$ cat config.mk
export PLATFORM = asap7
export DESIGN_NAME = ro_freq_counter
export DESIGN_NICKNAME = d
export VERILOG_FILES = /design/src/rtl/ro_freq_counter.sv
export SDC_FILE = /design/constraint.sdc
export NUM_CORES = 1
export LEC_CHECK = 0
export ABC_AREA = 1
export BUFFER_PORTS_ARGS = -buffer_cell BUFx2_ASAP7_75t_R
export CAP_MARGIN = 15
export CORE_MARGIN = 1
export CORE_UTILIZATION = 40
export CORNER = WC
export CTS_BUF_LIST = BUFx8_ASAP7_75t_R
export DETAILED_ROUTE_END_ITERATION = 10
export PLACE_DENSITY = 0.56
export SYNTH_ARGS = -nofsm -noshare
export SYNTH_HDL_FRONTEND = slang
export SYNTH_SLANG_ARGS = --single-unit
$ cat constraint.sdc
# times in ps, capacitances in fF
create_clock -name clk -period 460 [get_ports clk]
set_clock_uncertainty 5 [all_clocks]
set_input_delay 46 -clock clk [delete_from_list [all_inputs] [get_ports clk]]
set_output_delay 46 -clock clk [all_outputs]
set_load 0.5 [all_outputs]
$ cat src/rtl/ro_freq_counter.sv
// Gated edge counter for a divided ring-oscillator tap, synchronised into clk.
// Define RO_FREQ_CONT_EN for continuous back-to-back measurement windows.
module ro_freq_counter #(
   parameter int CNT_WIDTH   = 16,
   parameter int GATE_WIDTH  = 16,
   parameter int SYNC_STAGES = 2
) (
   input  logic                  clk,
   input  logic                  rst_n,
   input  logic                  ena,
   input  logic                  ro_in,
   input  logic                  start,
   input  logic [GATE_WIDTH-1:0] gate_cycles,
   output logic [CNT_WIDTH-1:0]  count,
   output logic                  valid,
   output logic                  done,
   output logic                  busy,
   output logic                  overflow
);

   localparam logic [1:0] ST_IDLE    = 2'd0;
   localparam logic [1:0] ST_MEASURE = 2'd1;
   localparam logic [1:0] ST_DONE    = 2'd2;

   logic [SYNC_STAGES-1:0] sync_q;
   logic                   s;
   logic                   s_prev;
   logic                   rise;
   logic [1:0]             state;
   logic [GATE_WIDTH-1:0]  timer;
   logic [CNT_WIDTH-1:0]   acc;
   logic [CNT_WIDTH-1:0]   acc_nxt;
   logic                   acc_full;
   logic                   ovf;
   logic                   ovf_nxt;
`ifdef RO_FREQ_CONT_EN
   logic [GATE_WIDTH-1:0]  gate_lat;
`endif

   // s_prev tracks s in every state so entering MEASURE never fakes an edge
   always_ff @(posedge clk) begin
      if (!rst_n) begin
         sync_q <= '0;
         s_prev <= 1'b0;
      end else begin
         sync_q <= {sync_q[SYNC_STAGES-2:0], ro_in};
         s_prev <= s;
      end
   end

   assign s        = sync_q[SYNC_STAGES-1];
   assign rise     = s & ~s_prev;
   assign acc_full = &acc;
   assign acc_nxt  = (rise && !acc_full) ? acc + CNT_WIDTH'(1) : acc;
   assign ovf_nxt  = ovf | (rise & acc_full);

   always_ff @(posedge clk) begin
      if (!rst_n) begin
         state    <= ST_IDLE;
         timer    <= '0;
         acc      <= '0;
         ovf      <= 1'b0;
         count    <= '0;
         valid    <= 1'b0;
         done     <= 1'b0;
         busy     <= 1'b0;
         overflow <= 1'b0;
`ifdef RO_FREQ_CONT_EN
         gate_lat <= '0;
`endif
      end else begin
         done <= 1'b0;
         case (state)
            ST_IDLE: begin
               if (start && ena && gate_cycles != '0) begin
                  timer    <= gate_cycles;
                  acc      <= '0;
                  ovf      <= 1'b0;
                  valid    <= 1'b0;
                  overflow <= 1'b0;
                  busy     <= 1'b1;
                  state    <= ST_MEASURE;
`ifdef RO_FREQ_CONT_EN
                  gate_lat <= gate_cycles;
`endif
               end
            end
            ST_MEASURE: begin
               if (!ena) begin
                  busy  <= 1'b0;
                  state <= ST_IDLE;
               end else begin
                  acc   <= acc_nxt;
                  ovf   <= ovf_nxt;
                  timer <= timer - GATE_WIDTH'(1);
                  // last window cycle: its own rise is folded into the result
                  if (timer == GATE_WIDTH'(1)) begin
                     count    <= acc_nxt;
                     overflow <= ovf_nxt;
                     valid    <= 1'b1;
                     done     <= 1'b1;
                     busy     <= 1'b0;
                     state    <= ST_DONE;
                  end
               end
            end
            ST_DONE: begin
`ifdef RO_FREQ_CONT_EN
               if (ena) begin
                  timer <= gate_lat;
                  acc   <= '0;
                  ovf   <= 1'b0;
                  busy  <= 1'b1;
                  state <= ST_MEASURE;
               end else begin
                  state <= ST_IDLE;
               end
`else
               state <= ST_IDLE;
`endif
            end
            default: state <= ST_IDLE;
         endcase
      end
   end

endmodule

# Word-level counts from Yosys, hierarchy flattened

Index checks and enable logic that the tools add are counted.

Bits in registers: 58
Bits of input ports: 21
Output and inout bits: 20
Word-level logic and storage cells: 62

Add/subtract/negate cells: 2
Eq/ne operators: 6
Muxes and demuxes: 25
Bitwise logic cells: 4
Reduce and logical (&&, ||, !) cells: 14

Operators with widths:

| operator                                                                | count |
|---|---|
| 16-bit 2-to-1 mux                                                       | 5 |
| 16-bit case mux with 2 select lines                                     | 2 |
| 16-bit by 1-bit adder with 16-bit output (second input constant)        | 1 |
| 16-bit by 1-bit equality test with 1-bit output (second input constant) | 1 |
| 16-bit AND reduction                                                    | 1 |
| 16-bit nonzero test                                                     | 1 |
| 16-bit by 1-bit subtractor with 16-bit output (second input constant)   | 1 |
| 3-bit AND reduction                                                     | 4 |
| 1-bit 2-to-1 mux                                                        | 10 |
| 1-bit case mux with 2 select lines                                      | 4 |
| 2-bit 2-to-1 mux                                                        | 3 |
| 2-bit inequality test (second input constant)                           | 3 |
| 2-bit case mux with 2 select lines                                      | 1 |
| 4-bit AND reduction                                                     | 1 |
| 1-bit logical AND                                                       | 3 |
| 3-bit inequality test (second input constant)                           | 1 |
| 1-bit bitwise AND                                                       | 2 |
| 2-bit by 1-bit equality test with 1-bit output (second input constant)  | 1 |
| 2-bit zero test                                                         | 1 |
| 2-bit AND reduction                                                     | 1 |
| 2-bit nonzero test                                                      | 1 |
| 1-bit zero test                                                         | 1 |
| 1-bit inverter                                                          | 1 |
| 1-bit OR                                                                | 1 |

# Longest topological paths before layout

Depth after elaboration: 7
Gate-level depth with buffers: 10

# Worst setup path before layout

No wires, ideal clock.

Kind: flip-flop to flip-flop
Start: register acc[1]
End: register acc[6]
Setup time: 29.9 ps
Arrival: 394.7 ps
Required time: 425.1 ps
Setup slack: 30.4 ps
Stages on the path, launching flop included: 11
Path buffers: 1
Cell sequence: DFFHQNx1 NOR2x2 NAND2x2 NOR2x2 INVx3 OAI21x1 BUFx6f NAND2x2 AOI21x1 INVx1 AOI21x1

Cells in the longest elaborated chain, start to end: 6

RTL lines:

| what                                                                             | RTL line | source |
|---|---|---|
| start: declaration                                                               | 31       | `logic [CNT_WIDTH-1:0] acc;` |
| start signal: assignment                                                         | 93       | `acc <= acc_nxt;` |
| branches (longest 3 deep; another with 16-bit by 1-bit adder with 16-bit output) | n/a      |  |
| 16-bit 2-to-1 mux (*)                                                            | 54       | `assign acc_nxt = (rise && !acc_full) ? acc + CNT_WIDTH'(1) : acc;` |
| 16-bit 2-to-1 mux (*)                                                            | 89       | `if (!ena) begin` |
| 16-bit case mux with 2 select lines (*)                                          | 73       | `case (state)` |

Every way passes the cells marked *. The select of a mux whose other input is x is not followed.
A chain may end at the register's enable or synchronous reset.

# Worst setup path after layout

Start: register acc[1]
End: register count[8]

Cells in the longest elaborated chain, start to end: 4

RTL lines:

| what                                                                             | RTL line | source |
|---|---|---|
| branches (longest 3 deep; another with 16-bit by 1-bit adder with 16-bit output) | n/a      |  |
| 16-bit 2-to-1 mux (*)                                                            | 54       |  |
| end signal: assignment                                                           | 98       | `count <= acc_nxt;` |
| end: declaration                                                                 | 14       | `output logic [CNT_WIDTH-1:0] count,` |

Every way passes the cells marked *.

==> results.sh <==
export IMPL_root_buffer="BUFx8"
export IMPL_wirelength_um=1040
export IMPL_synth_common_cells="INVx1 (63), DFFHQNx1 (58), AOI21x1 (55), NAND2x1 (54), NOR2x1 (52)"
export IMPL_crit_family="simple AND/OR/NAND/NOR gates"
export IMPL_timing_rr_start="acc[1]"
export IMPL_ys_seq_elements=58
export IMPL_synth_compound_area_share_pct=29.3
export IMPL_die_width_um=13.8
export IMPL_slew_violations=0
export IMPL_syn2layout_area_growth_pct=14.6
export IMPL_end_kind="register"
export IMPL_vdd_ir_drop_worst_uv=1620
export IMPL_clkTransAtPathRegs_ps=22
export IMPL_netlist_area_leader_share_pct=30.3
export IMPL_async_flop_share_pct=0
export IMPL_cts_sinks=58
export IMPL_hold_start="ro_in"
export IMPL_synth_most_common_cell="INVx1"
export IMPL_grt_setup_unrepaired="false"
export IMPL_wl_per_cell_um=1.68
export IMPL_p_switching_uw=79.0
export IMPL_clk_latency_ps=75
export IMPL_synth_simple_area_share_pct=29.2
export IMPL_cellPowerDensity_nw_per_um2=4580
export IMPL_synthTopCellsByArea="DFFHQNx1 (30%), AOI21x1 (12%), OAI21x1 (8.6%), NAND2x1 (8.5%), NOR2x1 (8.2%)"
export IMPL_ys_flop_type="DFFHQNx1"
export IMPL_hp_class="in2reg"
export IMPL_final_setup_tns_ps=0
export IMPL_die_h_um=13.8
export IMPL_diodes=0
export IMPL_grt_pass1_vias=3841
export IMPL_grt_overflow=0
export IMPL_nNetsFinal=548
export IMPL_start_util_pct=40.8
export IMPL_max_stage_delay_ps=93
export IMPL_critPathRequiredTime_ps=507
export IMPL_ant_nets=0
export IMPL_finalHoldViolCount=0
export IMPL_drcViolationCount=0
export IMPL_total_power_uw=292
export IMPL_worstSetupPathType="reg2reg"
export IMPL_layout_min_cycle_time_ps=433
export IMPL_syn_area_per_cell_um2=0.119
export IMPL_power_share_combinational_pct=17.8
export IMPL_rows=43
export IMPL_ff2ff_path_depth=9
export IMPL_synth_xor_area_share_pct=2.59
export IMPL_grt_pass1_wl_um=1770
export IMPL_path_buf_inv=2
export IMPL_h_tree_depth=3
export IMPL_place_worst_setup_slack_ps=11.6
export IMPL_cts_buffers=9
export IMPL_first_iter_violations=56
export IMPL_drive_above_1_share_pct=27.1
export IMPL_yosysSeqAreaShare_pct=30.3
export IMPL_max_clock_freq_mhz=2310
export IMPL_critPathSlowestCell="DFFHQNx1"
export IMPL_dieArea_um2=191
export IMPL_ys_warn_count=1
export IMPL_synth_area_leader_cell="DFFHQNx1"
export IMPL_drv_cap=0
export IMPL_crit_path_max_fanout=6
export IMPL_startpoint_type="register"
export IMPL_worst_slew_pin_slew_ps=143
export IMPL_design_core_area_um2=137
export IMPL_grt_total_usage_pct=7.24
export IMPL_hold_path_end="sync_q[0]"
export IMPL_synth_adder_area_share_pct=0
export IMPL_synth_comb_area_leader="compound AO/OA/AOI/OAI gates"
export IMPL_fin_crit_sh_pct=94.1
export IMPL_reg2reg_to="count[8]"
export IMPL_grt_max_degree=24
export IMPL_dp_hpwl_um=788
export IMPL_hold_depth=3
export IMPL_slew_headroom_pct=55.5
export IMPL_sequentialPowerShare_pct=42.9
export IMPL_power_leakage_uw=0.767
export IMPL_setup_viol=0
export IMPL_p_int_uw=213
export IMPL_ioPinCount=41
export IMPL_setup_slack_ps=27.1
export IMPL_yosys_cell_types_count=30
export IMPL_cts_buffer_depth=2
export IMPL_rrSetupSlack_ps=27
export IMPL_holdWs_ps=22.4
export IMPL_crit_chain="NOR2x2, NAND2x2, NOR2x2, INVx3, OAI21x1, BUFx2, AND2x2, OAI21x1, AOI21x1"
export IMPL_outcome="complete, no violations"
export IMPL_cp_data_arrival_time_ps=480
export IMPL_switching_share_pct=27.0
export IMPL_dr_pass1_iters=3
export IMPL_cts_tree="built"
export IMPL_synth_fp_nets=490
export IMPL_syn_area_um2=55.8
export IMPL_p_clk_share_pct=39.3
export IMPL_gp_congestion=0.530
export IMPL_synth_cells=469
export IMPL_final_core_util_pct=46.8
export IMPL_viasPerCell=6.23
export IMPL_io_buffers=40
export IMPL_dr_total_vias=3849
==> cells by family (layout without fill, tap and decap cells) <==
family / count (synthesis) / in the layout
simple gates: 170 / 170
compound gates: 145 / 145
buf+inv: 87 / 150
flops: 58 / 58
xor+xnor: 9 / 9
==> worst max path at each step <==
stage | start | cells after the start | endpoint | slack [ps]
global placement | timer[5] | 9 | valid | 18
CTS | timer[5] | 9 | valid | 12
finish | acc[1] | 9 | count[8] | 27
floorplan | acc[1] | 10 | acc[6] | 30
detailed placement | timer[5] | 9 | valid | 12
global route | acc[1] | 9 | acc[8] | 4
==> worst min-delay path, delay by kind of cell <==
family                 cells  cell delay (ps)
AND/OR/NAND/NOR            1               27
buffers and inverters      2               49
==> layer usage <==
| layer | routed length [um] | track usage (%) | vias up | part of all wire, % |
|---|---|---|---|---|
| M7 | 0 | 0 | - | 0 |
| M2 | 471 | 17.2 | 2078 | 45 |
| M6 | 0 | 0 | 0 | 0 |
| M4 | 44 | 1.88 | 40 | 4.2 |
| M5 | 36 | 2.73 | 0 | 3.5 |
| M3 | 487 | 13.7 | 108 | 47 |
| M1 | - | - | 1623 | - |
==> placed cells by master (no fill, tap or decap), types with 5 or more instances in the layout <==
cell / instances
AND2x2: 22
AND3x1: 8
AO21x1: 27
AOI21x1: 55
BUFx2: 63
BUFx8: 12
DFFHQNx1: 58
INVx1: 64
NAND2x1: 54
NAND3x1: 9
NOR2x1: 52
NOR3x1: 5
OA21x2: 12
OAI21x1: 41
OR2x2: 9
XOR2x2: 7
==> power groups by stage <==
stage	clock network, uW	logic (uW)	registers [uW]
after floorplan	0	42.2	129
after global placement	0	51.9	129
after detailed placement	0	52.0	129
after CTS	117	52.3	126
after global routing	121	55.0	126
final	115	52.0	126
==> state kept, by name (all words and copies together) (netlist names) <==
signal,flops
acc,16
busy,1
count,16
done,1
overflow,1
ovf,1
s_prev,1
state,2
sync_q,2
timer,16
valid,1
==> timing repair <==
item / CTS / global route
endpoints found under the setup margin: 0 / 2
gates resized for setup: 0 / 1
endpoints found under the hold margin: 1 / 0
hold buffers: 1 / 0
setup buffers: 0 / 0
==> per-stage QoR <==
step | instances | cell area [um2]
global route | 618 | 63.9
CTS | 618 | 63.9
detailed placement | 601 | 61.5
finish | 618 | 63.9
floorplan | 469 | 55.8
global placement | 601 | 61.5
==> layout make-up <==
class	count	area [um2]
clock buffers	12	2.10
clock inverters	4	0.204
fillers	754	72.8
inverters	65	2.92
multi-input cells	324	34.0
flip-flops and latches	58	16.9
well taps	86	2.51
repair buffers	69	5.23
(Power assumes the default switching activity.)
